### src/rtl/pkt_rx_ctrl.sv
`default_nettype none
`timescale 1ns/1ps
// ============================================================================
//  Module   : pkt_rx_ctrl
//  Purpose  : Serial packet receive controller. Shifts serial bits (MSB
//             first) into a byte window, hunts for a header byte (0xA5 or
//             0xC3) on a sliding bit window, then delivers PAYLOAD_BYTES
//             byte-aligned payload bytes. An optional trailing XOR checksum
//             byte is verified when PKT_RX_CHECKSUM_EN is defined.
//  Ports    : clk        - rising-edge clock
//             reset      - synchronous, active-high reset
//             serial_in  - data bit, sampled when bit_valid = 1
//             bit_valid  - qualifies serial_in; no state change when low
//             hdr_found  - 1-cycle pulse when a header is accepted
//             hdr_type   - 0 = 0xA5, 1 = 0xC3; held until next hdr_found
//             byte_out   - payload byte; holds until next byte_valid
//             byte_valid - 1-cycle pulse per payload byte
//             pkt_done   - 1-cycle pulse: packet complete (and good)
//             pkt_err    - 1-cycle pulse: checksum mismatch
//  Config   : PKT_RX_CHECKSUM_EN - enables trailing checksum byte, the CHECK
//             state, the csum register and pkt_err (tied to 0 otherwise).
//  Revision : 1.0 - initial release
// ============================================================================
module pkt_rx_ctrl #(
  parameter int PAYLOAD_BYTES = 4
) (
  input  logic       clk,
  input  logic       reset,
  input  logic       serial_in,
  input  logic       bit_valid,
  output logic       hdr_found,
  output logic       hdr_type,
  output logic [7:0] byte_out,
  output logic       byte_valid,
  output logic       pkt_done,
  output logic       pkt_err
);

  localparam logic [7:0] HDR_A5    = 8'hA5;
  localparam logic [7:0] HDR_C3    = 8'hC3;
  localparam logic [7:0] LAST_BYTE = 8'(PAYLOAD_BYTES - 1);
  localparam logic [3:0] FILL_FULL = 4'd8;

  typedef enum logic [1:0] {
    ST_HUNT    = 2'd0,
    ST_PAYLOAD = 2'd1
`ifdef PKT_RX_CHECKSUM_EN
    ,
    ST_CHECK   = 2'd2
`endif
  } state_t;

  state_t     state_q, state_d;
  logic [7:0] sr_q, sr_d;
  logic [3:0] fill_q, fill_d;
  logic [2:0] bit_cnt_q, bit_cnt_d;
  logic [7:0] byte_cnt_q, byte_cnt_d;
  logic       hdr_found_q, hdr_found_d;
  logic       hdr_type_q, hdr_type_d;
  logic [7:0] byte_out_q, byte_out_d;
  logic       byte_valid_q, byte_valid_d;
  logic       pkt_done_q, pkt_done_d;
`ifdef PKT_RX_CHECKSUM_EN
  logic [7:0] csum_q, csum_d;
  logic       pkt_err_q, pkt_err_d;
`endif

  // Window and fill count as they will be after the bit currently offered.
  logic [7:0] sr_next;
  logic [3:0] fill_next;

  always_comb begin
    sr_next      = {sr_q[6:0], serial_in};
    fill_next    = (fill_q == FILL_FULL) ? FILL_FULL : fill_q + 4'd1;

    state_d      = state_q;
    sr_d         = sr_q;
    fill_d       = fill_q;
    bit_cnt_d    = bit_cnt_q;
    byte_cnt_d   = byte_cnt_q;
    hdr_found_d  = 1'b0;
    hdr_type_d   = hdr_type_q;
    byte_out_d   = byte_out_q;
    byte_valid_d = 1'b0;
    pkt_done_d   = 1'b0;
`ifdef PKT_RX_CHECKSUM_EN
    csum_d       = csum_q;
    pkt_err_d    = 1'b0;
`endif

    if (bit_valid) begin
      sr_d = sr_next;
      case (state_q)
        ST_HUNT: begin
          fill_d = fill_next;
          // Only a window made entirely of bits received since entering
          // HUNT may be taken as a header.
          if ((fill_next == FILL_FULL) && ((sr_next == HDR_A5) || (sr_next == HDR_C3))) begin
            hdr_found_d = 1'b1;
            hdr_type_d  = (sr_next == HDR_C3);
`ifdef PKT_RX_CHECKSUM_EN
            csum_d      = sr_next;
`endif
            bit_cnt_d   = 3'd0;
            byte_cnt_d  = 8'd0;
            state_d     = ST_PAYLOAD;
          end
        end

        ST_PAYLOAD: begin
          bit_cnt_d = bit_cnt_q + 3'd1;
          if (bit_cnt_q == 3'd7) begin
            byte_out_d   = sr_next;
            byte_valid_d = 1'b1;
            byte_cnt_d   = byte_cnt_q + 8'd1;
`ifdef PKT_RX_CHECKSUM_EN
            csum_d       = csum_q ^ sr_next;
`endif
            if (byte_cnt_q == LAST_BYTE) begin
`ifdef PKT_RX_CHECKSUM_EN
              // bit_cnt wraps to 0, so the checksum byte is aligned too.
              state_d    = ST_CHECK;
`else
              pkt_done_d = 1'b1;
              state_d    = ST_HUNT;
              fill_d     = 4'd0;
`endif
            end
          end
        end

`ifdef PKT_RX_CHECKSUM_EN
        ST_CHECK: begin
          bit_cnt_d = bit_cnt_q + 3'd1;
          if (bit_cnt_q == 3'd7) begin
            if (sr_next == csum_q) begin
              pkt_done_d = 1'b1;
            end else begin
              pkt_err_d  = 1'b1;
            end
            state_d = ST_HUNT;
            fill_d  = 4'd0;
          end
        end
`endif

        default: begin
          state_d = ST_HUNT;
          fill_d  = 4'd0;
        end
      endcase
    end
  end

  always_ff @(posedge clk) begin
    if (reset) begin
      state_q      <= ST_HUNT;
      sr_q         <= 8'd0;
      fill_q       <= 4'd0;
      bit_cnt_q    <= 3'd0;
      byte_cnt_q   <= 8'd0;
      hdr_found_q  <= 1'b0;
      hdr_type_q   <= 1'b0;
      byte_out_q   <= 8'd0;
      byte_valid_q <= 1'b0;
      pkt_done_q   <= 1'b0;
`ifdef PKT_RX_CHECKSUM_EN
      csum_q       <= 8'd0;
      pkt_err_q    <= 1'b0;
`endif
    end else begin
      state_q      <= state_d;
      sr_q         <= sr_d;
      fill_q       <= fill_d;
      bit_cnt_q    <= bit_cnt_d;
      byte_cnt_q   <= byte_cnt_d;
      hdr_found_q  <= hdr_found_d;
      hdr_type_q   <= hdr_type_d;
      byte_out_q   <= byte_out_d;
      byte_valid_q <= byte_valid_d;
      pkt_done_q   <= pkt_done_d;
`ifdef PKT_RX_CHECKSUM_EN
      csum_q       <= csum_d;
      pkt_err_q    <= pkt_err_d;
`endif
    end
  end

  assign hdr_found  = hdr_found_q;
  assign hdr_type   = hdr_type_q;
  assign byte_out   = byte_out_q;
  assign byte_valid = byte_valid_q;
  assign pkt_done   = pkt_done_q;
`ifdef PKT_RX_CHECKSUM_EN
  assign pkt_err    = pkt_err_q;
`else
  assign pkt_err    = 1'b0;
`endif

endmodule
`default_nettype wire

### config.mk
export PLATFORM = asap7
export DESIGN_NAME = pkt_rx_ctrl
export DESIGN_NICKNAME = d
export VERILOG_FILES = /design/src/rtl/pkt_rx_ctrl.sv
export SDC_FILE = /design/constraint.sdc
export NUM_CORES = 1
export LEC_CHECK = 0
export ABC_CLOCK_PERIOD_IN_PS = 194
export BUFFER_PORTS_ARGS = -buffer_cell BUFx4_ASAP7_75t_R
export CAP_MARGIN = 25
export CORE_MARGIN = 0.5
export CORE_UTILIZATION = 30
export CORNER = BC
export CTS_CLUSTER_DIAMETER = 8
export CTS_CLUSTER_SIZE = 16
export DETAILED_ROUTE_END_ITERATION = 8
export GPL_TIMING_DRIVEN = 0
export SETUP_SLACK_MARGIN = 40.0
export SYNTH_ARGS = -nofsm -noshare
export SYNTH_HDL_FRONTEND = slang
export SYNTH_SLANG_ARGS = --single-unit
### constraint.sdc
# times in ps, capacitances in fF
create_clock -name clk -period 194 [get_ports clk]
set_clock_uncertainty 20 [all_clocks]
set_input_delay 29.1 -clock clk [delete_from_list [all_inputs] [get_ports clk]]
set_output_delay 29.1 -clock clk [all_outputs]
set_load 5 [all_outputs]
==> results of run 1 <==
-- layout by cell type (no fill, tap or decap), types with 4 or more instances in the layout --
master,count
OA21x2,8
DFFHQNx2,5
BUFx3,33
OR3x1,9
AO21x1,8
INVx1,27
AND3x1,4
BUFx2,13
NOR2x1,8
BUFx6f,20
AOI21x1,9
OR4x1,6
OA211x2,19
NAND2x1,20
OR2x2,5
DFFHQNx1,30
-- power by group through the flow --
stage / logic (µW) / clock network, µW / registers (µW)
after detailed placement: 37.1 / 0 / 293
final: 43.2 / 147 / 282
after global routing: 45.0 / 157 / 282
after global placement: 36.9 / 0 / 293
after CTS: 42.1 / 150 / 281
after floorplan: 30.5 / 0 / 292
-- flip-flops by register name (all words and copies together) (netlist names), 3 cells and up --
name,count
fill_q,4
sr_q,7
byte_cnt_q,8
bit_cnt_q,3
byte_out,8
-- what timing repair did --
item                                    4_1_cts  5_1_grt
cloned                                        3        0
hold buffers                                  1        0
setup buffers                                30        5
hold endpoints to repair                      2        0
resized for setup                            47       14
endpoints found under the setup margin       40       39
pin swaps                                    21       12
-- per-layer routing --
metal	GRT usage [%]	up-vias
M7	0	-
M3	11.8	115
M5	2.06	0
M2	15.8	1104
M1	-	832
M4	2.03	10
M6	0	0
-- stage by stage --
step / setup TNS [ps] / area (µm²) / std cells / hold WS (ps)
after detailed placement: -194 / 29.5 / 290 / 27.7
after global placement: -203 / 29.5 / 290 / 27.6
final: -0.253 / 35.5 / 337 / 6.71
after CTS: -3.43 / 34.4 / 332 / 5.89
after floorplan: -17.7 / 25.9 / 207 / 20.2
after global routing: -23.1 / 35.5 / 337 / 4.96
-- layout make-up --
cell class / count / area, µm² / area share [%]
tie: 1 / 0.0437 / 0.123
tap: 68 / 1.98 / 5.59
buffer: 11 / 1.36 / 3.82
inverter: 32 / 1.53 / 4.31
clock inverter: 2 / 0.146 / 0.411
clock buffer: 6 / 0.437 / 1.23
sequential: 35 / 10.3 / 29.0
timing repair buffer: 54 / 5.64 / 15.9
multi-input combinational: 128 / 14.1 / 39.7
-- logic make-up (layout without fill, tap and decap cells) --
kind of cell | after synthesis | in the layout | share of synthesized area (%)
and+or+nand+nor | 78 | 78 | 28.8
AOI/OAI and AO/OA | 50 | 50 | 22.4
buffers and inverters | 43 | 105 | 9.23
DFF | 35 | 35 | 39.4
other | 1 | 1 | 0.169
-- worst min-delay path by stage --
stage | start | to | slack (ps) | depth (start not counted)
finish | serial_in | byte_out[0]$_SDFFE_PP0P_ | 7 | 3
global route | serial_in | sr_q[0]$_SDFFE_PP0P_ | 5 | 3
CTS | serial_in | byte_out[0]$_SDFFE_PP0P_ | 6 | 3
detailed placement | byte_cnt_q[7]$_SDFFE_PP0P_ | byte_cnt_q[7]$_SDFFE_PP0P_ | 28 | 2
global placement | byte_cnt_q[7]$_SDFFE_PP0P_ | byte_cnt_q[7]$_SDFFE_PP0P_ | 28 | 2
floorplan | serial_in | byte_out[0]$_SDFFE_PP0P_ | 20 | 1
-- worst reg2reg max path: stages, from the launching register on --
cell and delay, ps:
DFFHQNx1 44, OR2x2 23, OR4x2 37, BUFx6f 19, BUFx12f 15, NAND2x1 10
OA211x2 19
==> out/qor.yml, run 1 <==
outcome:
  status: "complete, but fails checks"
  violations: "negative setup slack"
grt:
  grt-ovfl-total: 0
  grt_usage_pct: 6.48
  grt_pass1_wl_um: 878
  grt_max_degree: 12
  grt_pass1_vias: 1880
cts:
  clk_latency_ps: 39
  clk_pin_slew_ps: 26
  htree_levels: 2
  cts_buffers: 5
  root_buffer: "BUFx2"
  cts_buffer_depth: 2
  clock-sinks: 35
  cts_tree: "built"
setup_path:
  cp_slowest_cell: "DFFHQNx1"
  cp_data_required_time_ps: 206
  cpLargestDelayFamily: "simple AND/OR/NAND/NOR gates"
  reg2reg_depth: 6
  max_stage_delay_ps: 44
  worstSetupEndpointType: "flop"
  start_kind: "flop"
  reg2reg_from: "bit_cnt_q[1]$_SDFFE_PP0P_"
  cp_num_buf_inv: 2
  regToRegSetupSlack_ps: -0.3
  endpoint: "byte_out[0]$_SDFFE_PP0P_"
  critical_path_cell_count: 6
  crit_start: "bit_cnt_q[1]$_SDFFE_PP0P_"
  cp_max_fo: 6
  r2r_end: "byte_out[0]$_SDFFE_PP0P_"
  path_cells: "OR2x2 -> OR4x2 -> BUFx6f -> BUFx12f -> NAND2x1 -> OA211x2"
  arrival_ps: 206
  critPathKind: "reg -> reg"
final_layout:
  nets: 272
  final_layout_size_suffix_gt1_share_pct: 49.8
  area_growth_pct: 37.1
  antenna_cells: 0
  n_fill_cell: 405
  final_core_util_pct: 41.9
power_and_ir_drop:
  p_switching_uw: 129
  peakVddDrop_mv: 3.32
  finalPower_uw: 472
  switching_share_pct: 27.3
  pwr-share-seq_pct: 59.7
  p_int_uw: 343
  clkPwrFrac_pct: 31.2
  power.density_nw_per_um2: 13300
  p_leak_uw: 0.0273
  comb_power_share_pct: 9.2
drt:
  dr_wl_m4_um: 39
  drc_errors: 0
  dr_wl_m3_um: 251
  m2_length_um: 222
  routed_wl_um: 523
  drt.antenna.violating_nets: 0
  vias_per_cell: 6.12
  vias: 2061
  top_layer: "M5"
  drtIter0Drc: 37
  drt_first_pass_iters: 4
  wl_per_cell_um: 1.55
logic_synthesis:
  syn_inst: 207
  yosysTopAreaCell: "DFFHQNx1"
  yosysTopAreaCellShare_pct: 39.4
  yosys_warnings: 1
  async_flop_share_pct: 0
  synth-seq-area-share_pct: 39.4
  synthMostInstantiatedCell: "DFFHQNx1"
  synth_area_per_cell_um2: 0.125
  synth.distinct_cells: 30
  syn-cell-area_um2: 25.9
  ys_ff_latch: 35
  yosys-top-cells-count: "DFFHQNx1, INVx1, NAND2x1"
  synth_area_leaders: "DFFHQNx1, OA211x2, NAND2x1, INVx1, AOI21x1"
  postSynthNetCount: 211
  ys.flop_type: "DFFHQNx1"
timing:
  slew_headroom_pct: 85.0
  rsz0062_at_grt: "yes"
  min_period_ps: 194
  slew_violations: 0
  hold_viol: 0
  fin_crit_sh_pct: 100
  fmax_ghz: 5.15
  setup_ws_ps: -0.253
  setup_viol: 1
  worstMarginPinSlew_ps: 48.1
place:
  port_buffers: 15
  gp_congestion: 0.513
  post-place-ws_ps: -19.9
  dp_hpwl_um: 327
job:
  maxCapViolations: 0
floorplanning:
  die-area_um2: 106
  ioPinCount: 17
  die-width_um: 10.3
  dieHeight_um: 10.3
  num_rows: 34
  core_um2: 84.8
  floorplan.initialDensity_pct: 30.5
min_path:
  min_path_type: "in -> reg"
No activity file was read; power rests on OpenSTA's default activity.
==> run 2, diff against run 1 <==
--- a/config.mk
+++ b/config.mk
@@ -6,7 +6,6 @@
 export NUM_CORES = 1
 export LEC_CHECK = 0
 export ABC_CLOCK_PERIOD_IN_PS = 194
-export BUFFER_PORTS_ARGS = -buffer_cell BUFx4_ASAP7_75t_R
 export CAP_MARGIN = 25
 export CORE_MARGIN = 0.5
 export CORE_UTILIZATION = 30
@@ -14,6 +13,7 @@
 export CTS_CLUSTER_DIAMETER = 8
 export CTS_CLUSTER_SIZE = 16
 export DETAILED_ROUTE_END_ITERATION = 8
+export DONT_BUFFER_PORTS = 1
 export GPL_TIMING_DRIVEN = 0
 export SETUP_SLACK_MARGIN = 40.0
 export SYNTH_ARGS = -nofsm -noshare
==> out/qor.yml, run 2 (synthesized netlist as in run 1, its figures left out) <==
timing:
  slew_violations: 0
  setup_viol: 0
  worstMarginPinSlew_ps: 46.2
  rsz0062_at_grt: "yes"
  fin_crit_sh_pct: 98.3
  slew_headroom_pct: 85.6
  hold_viol: 0
  min_period_ps: 191
  fmax_ghz: 5.24
setup_path:
  max_stage_delay_ps: 57
  cp_num_buf_inv: 0
  worstSetupEndpointType: "flop"
  critPathKind: "reg -> reg"
  cp_data_required_time_ps: 201
  regToRegSetupSlack_ps: 3
  path_cells: "OR5x1 -> NOR2x1 -> AND3x1 -> NAND2x1 -> AOI21x1"
  cp_max_fo: 7
  arrival_ps: 198
  cpLargestDelayFamily: "simple AND/OR/NAND/NOR gates"
  start_kind: "flop"
  cp_slowest_cell: "DFFHQNx2"
cts:
  htree_levels: 2
  clock-sinks: 35
  clk_pin_slew_ps: 27
  root_buffer: "BUFx2"
  cts_buffers: 5
  cts_buffer_depth: 2
  clk_latency_ps: 39
  cts_tree: "built"
floorplanning:
  dieHeight_um: 10.3
  die-width_um: 10.3
  floorplan.initialDensity_pct: 30.5
  core_um2: 84.8
  ioPinCount: 17
  die-area_um2: 106
  num_rows: 34
final_layout:
  register_area_um2: 10.3
  nets: 256
  n_fill_cell: 415
  final_layout_size_suffix_gt1_share_pct: 48.2
  antenna_cells: 0
  multiInputGateArea_um2: 14.2
  final_cell_mix: "DFFHQNx1, BUFx3, INVx1, NAND2x1, OA211x2"
  instances_no_fill: 321
  final_core_util_pct: 39.2
  area_growth_pct: 28.4
power_and_ir_drop:
  power.density_nw_per_um2: 14200
  p_leak_uw: 0.0238
  peakVddDrop_mv: 3.98
drt:
  drt_first_pass_iters: 4
  drtIter0Drc: 34
  routed_wl_um: 506
  vias_per_cell: 6.04
  vias: 1938
  drt.antenna.violating_nets: 0
  drc_errors: 0
  wl_per_cell_um: 1.58
outcome:
  status: "finished, final reports clean"
grt:
  grt_usage_pct: 6.12
  grt_pass1_wl_um: 844
  grt_pass1_vias: 1797
  grt_max_degree: 12
  grt-ovfl-total: 0
place:
  port_buffers: 0
  gp_congestion: 0.533
  dp_hpwl_um: 327
  place_inst: 275
job:
  maxCapViolations: 0
min_path:
  min_path_type: "in -> reg"
==> run 2: area by class of cell <==
cell class	count	share of cell area, %
buffer	11	3.73
clock buffer	6	1.32
clock inverter	2	0.438
inverter	32	4.82
multi-input combinational	129	42.8
sequential	35	30.9
tap	68	5.96
tie	1	0.132
timing repair buffer	37	9.86
==> run 2: power by group <==
group	internal, µW	switching, µW	total (µW)
Sequential	276	5.41	281
Combinational	21.2	23.8	44.9
Clock	47.1	98.2	145
==> run 2: worst paths after layout <==
check / start / cells past startpoint / end
setup reg to reg: byte_cnt_q[1]$_SDFFE_PP0P_ / 5 / byte_cnt_q[7]$_SDFFE_PP0P_
setup / recovery: byte_cnt_q[1]$_SDFFE_PP0P_ / 5 / byte_cnt_q[7]$_SDFFE_PP0P_
hold / removal: serial_in / 3 / byte_out[0]$_SDFFE_PP0P_
hold reg to reg: byte_cnt_q[7]$_SDFFE_PP0P_ / 2 / byte_cnt_q[7]$_SDFFE_PP0P_
==> run 2: timing repair <==
action                                  CTS  global route
cloned                                    3             0
hold buffers                              5             0
setup buffers                            18            12
gates resized for setup                  22            17
endpoints found under the hold margin    17             0
endpoints found under the setup margin   30            33
pin swaps                                10             9
==> run 2: worst register-to-register path: stages, from the launching register on <==
cell      delay [ps]
DFFHQNx2          57
OR5x1             44
NOR2x1            17
AND3x1            23
NAND2x1            9
AOI21x1            9
==> run 2: through the flow <==
stage,total power (µW),setup WS [ps],hold WS [ps],area (µm²),TNS [ps]
6_report,472,3.21,3.21,33.3,0
5_1_grt,484,-1.10,0.870,33.3,-2.06
4_1_cts,469,2.36,2.31,31.5,0
3_5_place_dp,327,-20.2,20.5,27.9,-187
3_3_place_gp,327,-20.6,20.4,27.9,-184
2_1_floorplan,323,-2.89,20.2,25.9,-17.7
==> run 2: per-layer routing <==
layer / routed length, µm / up-vias / global-route usage [%] / share of wire (%)
M7: 0 / - / 0 / 0
M3: 231 / 82 / 11.0 / 46
M2: 227 / 1043 / 15.3 / 45
M4: 39 / 10 / 2.21 / 7.7
M5: 7 / 0 / 1.48 / 1.4
M1: - / 803 / - / -
M6: 0 / 0 / 0 / 0
==> run 3, diff against run 2 <==
--- a/config.mk
+++ b/config.mk
@@ -5,7 +5,7 @@
 export SDC_FILE = /design/constraint.sdc
 export NUM_CORES = 1
 export LEC_CHECK = 0
-export ABC_CLOCK_PERIOD_IN_PS = 194
+export ABC_CLOCK_PERIOD_IN_PS = 240
 export CAP_MARGIN = 25
 export CORE_MARGIN = 0.5
 export CORE_UTILIZATION = 30
@@ -19,3 +19,4 @@
 export SYNTH_ARGS = -nofsm -noshare
 export SYNTH_HDL_FRONTEND = slang
 export SYNTH_SLANG_ARGS = --single-unit
+export TNS_END_PERCENT = 100
==> constraint.sdc (replaced) <==
# times in ps, capacitances in fF
create_clock -name clk -period 240 [get_ports clk]
set_clock_uncertainty 20 [all_clocks]
set_input_delay 36 -clock clk [delete_from_list [all_inputs] [get_ports clk]]
set_output_delay 36 -clock clk [all_outputs]
set_load 5 [all_outputs]
==> out/qor.yml, run 3 (synthesized netlist as in run 1, its figures left out) <==
outcome:
  status: "finished, final reports clean"
setup_path:
  reg2reg_depth: 5
  cp_slowest_cell: "DFFHQNx1"
  path_cells: "OR2x2 -> OR4x2 -> OR5x1 -> AO21x1 -> AOI21x1"
  critPathKind: "reg -> reg"
  cp_data_required_time_ps: 248
  max_stage_delay_ps: 42
  worstSetupEndpointType: "flop"
  arrival_ps: 205
  start_kind: "flop"
  cp_max_fo: 7
grt:
  gr-usage-m3_pct: 9.85
  grt_max_degree: 14
  grtUsagem2_pct: 14.6
  grt.m4_usage_pct: 1.99
  grt-ovfl-total: 0
  grt_pass1_vias: 1686
  grt-busiest-layer: "M2"
  grt_usage_pct: 5.65
  grt_pass1_wl_um: 776
cts:
  clk_latency_ps: 41
  clock-sinks: 35
  cts_buffer_depth: 2
  root_buffer: "BUFx2"
  htree_levels: 2
  clk_pin_slew_ps: 29
  cts_buffers: 5
  cts_tree: "built"
final_layout:
  register_area_um2: 10.2
  antenna_cells: 0
  final_layout_size_suffix_gt1_share_pct: 37.6
  nets: 237
  final_cell_mix: "DFFHQNx1, INVx1, NAND2x1, OA211x2, BUFx2"
  layout_commonest_cell: "DFFHQNx1"
  multiInputGateArea_um2: 13.3
  instances_no_fill: 302
  area_growth_pct: 18.6
  n_fill_cell: 414
power_and_ir_drop:
  power.density_nw_per_um2: 14400
  peakVddDrop_mv: 3.66
  p_leak_uw: 0.0202
timing:
  hold_viol: 0
  final.setup.tns_ps: 0
  slew_violations: 0
  rsz0062_at_grt: "yes"
  min_period_ps: 197
  worstMarginPinSlew_ps: 47.2
  fin_crit_sh_pct: 82.1
  fmax_ghz: 5.08
  setup_viol: 0
  slew_headroom_pct: 85.3
place:
  place_inst: 275
  port_buffers: 0
  dp_hpwl_um: 322
  gp_congestion: 0.537
floorplanning:
  floorplan.initialDensity_pct: 30.5
  core_um2: 84.8
  die-area_um2: 106
  die-width_um: 10.3
  ioPinCount: 17
  num_rows: 34
  dieHeight_um: 10.3
drt:
  vias_per_cell: 6.13
  drc_errors: 0
  drtIter0Drc: 26
  wl_per_cell_um: 1.57
  vias: 1850
  routed_wl_um: 475
  drt_first_pass_iters: 4
  drt.antenna.violating_nets: 0
min_path:
  worstHoldPathCells: 3
  min_path_type: "in -> reg"
job:
  maxCapViolations: 0
[run 3: critical path, delay by kind of cell, from the launching register on]
family,cells,cell delay (ps)
AOI/OAI and AO/OA,2,26
DFF,1,42
and+or+nand+nor,3,96
[run 3: path summary, 6_finish.rpt]
check,from,endpoint,slack [ps]
hold reg to reg,byte_cnt_q[7]$_SDFFE_PP0P_,byte_cnt_q[7]$_SDFFE_PP0P_,29
setup / recovery,bit_cnt_q[0]$_SDFFE_PP0P_,byte_cnt_q[3]$_SDFFE_PP0P_,43
setup reg to reg,bit_cnt_q[0]$_SDFFE_PP0P_,byte_cnt_q[3]$_SDFFE_PP0P_,43
hold / removal,bit_valid,fill_q[0]$_SDFFE_PP0P_,3
[run 3: final cells by class]
class	count	area share [%]
inverters	32	4.75
repair buffers	19	5.36
clock inverters	2	0.664
flip-flops and latches	35	33.4
plain buffers	11	3.32
well taps	68	6.45
clock buffers	6	2.61
tie cells	1	0.142
multi-input cells	128	43.3
[run 3: repair_timing]
action / in CTS / in global routing
hold buffers: 4 / 1
pin swaps: 1 / 3
endpoints found under the hold margin: 13 / 1
setup buffers: 7 / 6
cloned: 0 / 1
resized for setup: 3 / 5
endpoints found under the setup margin: 15 / 13
[run 3: stage by stage]
stage	setup slack [ps]	hold WS [ps]	utilization [%]	instance area, µm²	power, µW
2_1_floorplan	40.4	24.7	-	25.9	261
3_3_place_gp	23.2	27.2	32.9	27.9	264
3_5_place_dp	24.2	27.3	32.9	27.9	264
4_1_cts	40.3	0.0903	35.3	29.9	441
5_1_grt	38.0	2.10	36.2	30.7	453
6_report	43.1	3.15	36.2	30.7	441
[run 3: routing by layer]
metal | wire length (µm) | share of wire [%]
M2 | 215 | 45
M3 | 215 | 45
M4 | 38 | 8.0
M5 | 5 | 1.1
M6 | 0 | 0
M7 | 0 | 0
[run 3: power breakdown]
part	switching (µW)	leakage [µW]	total, µW	internal, µW
clock	90.0	0.000837	181	91.1
combinational	17.1	0.0135	32.1	15.0
sequential	4.81	0.00587	228	223
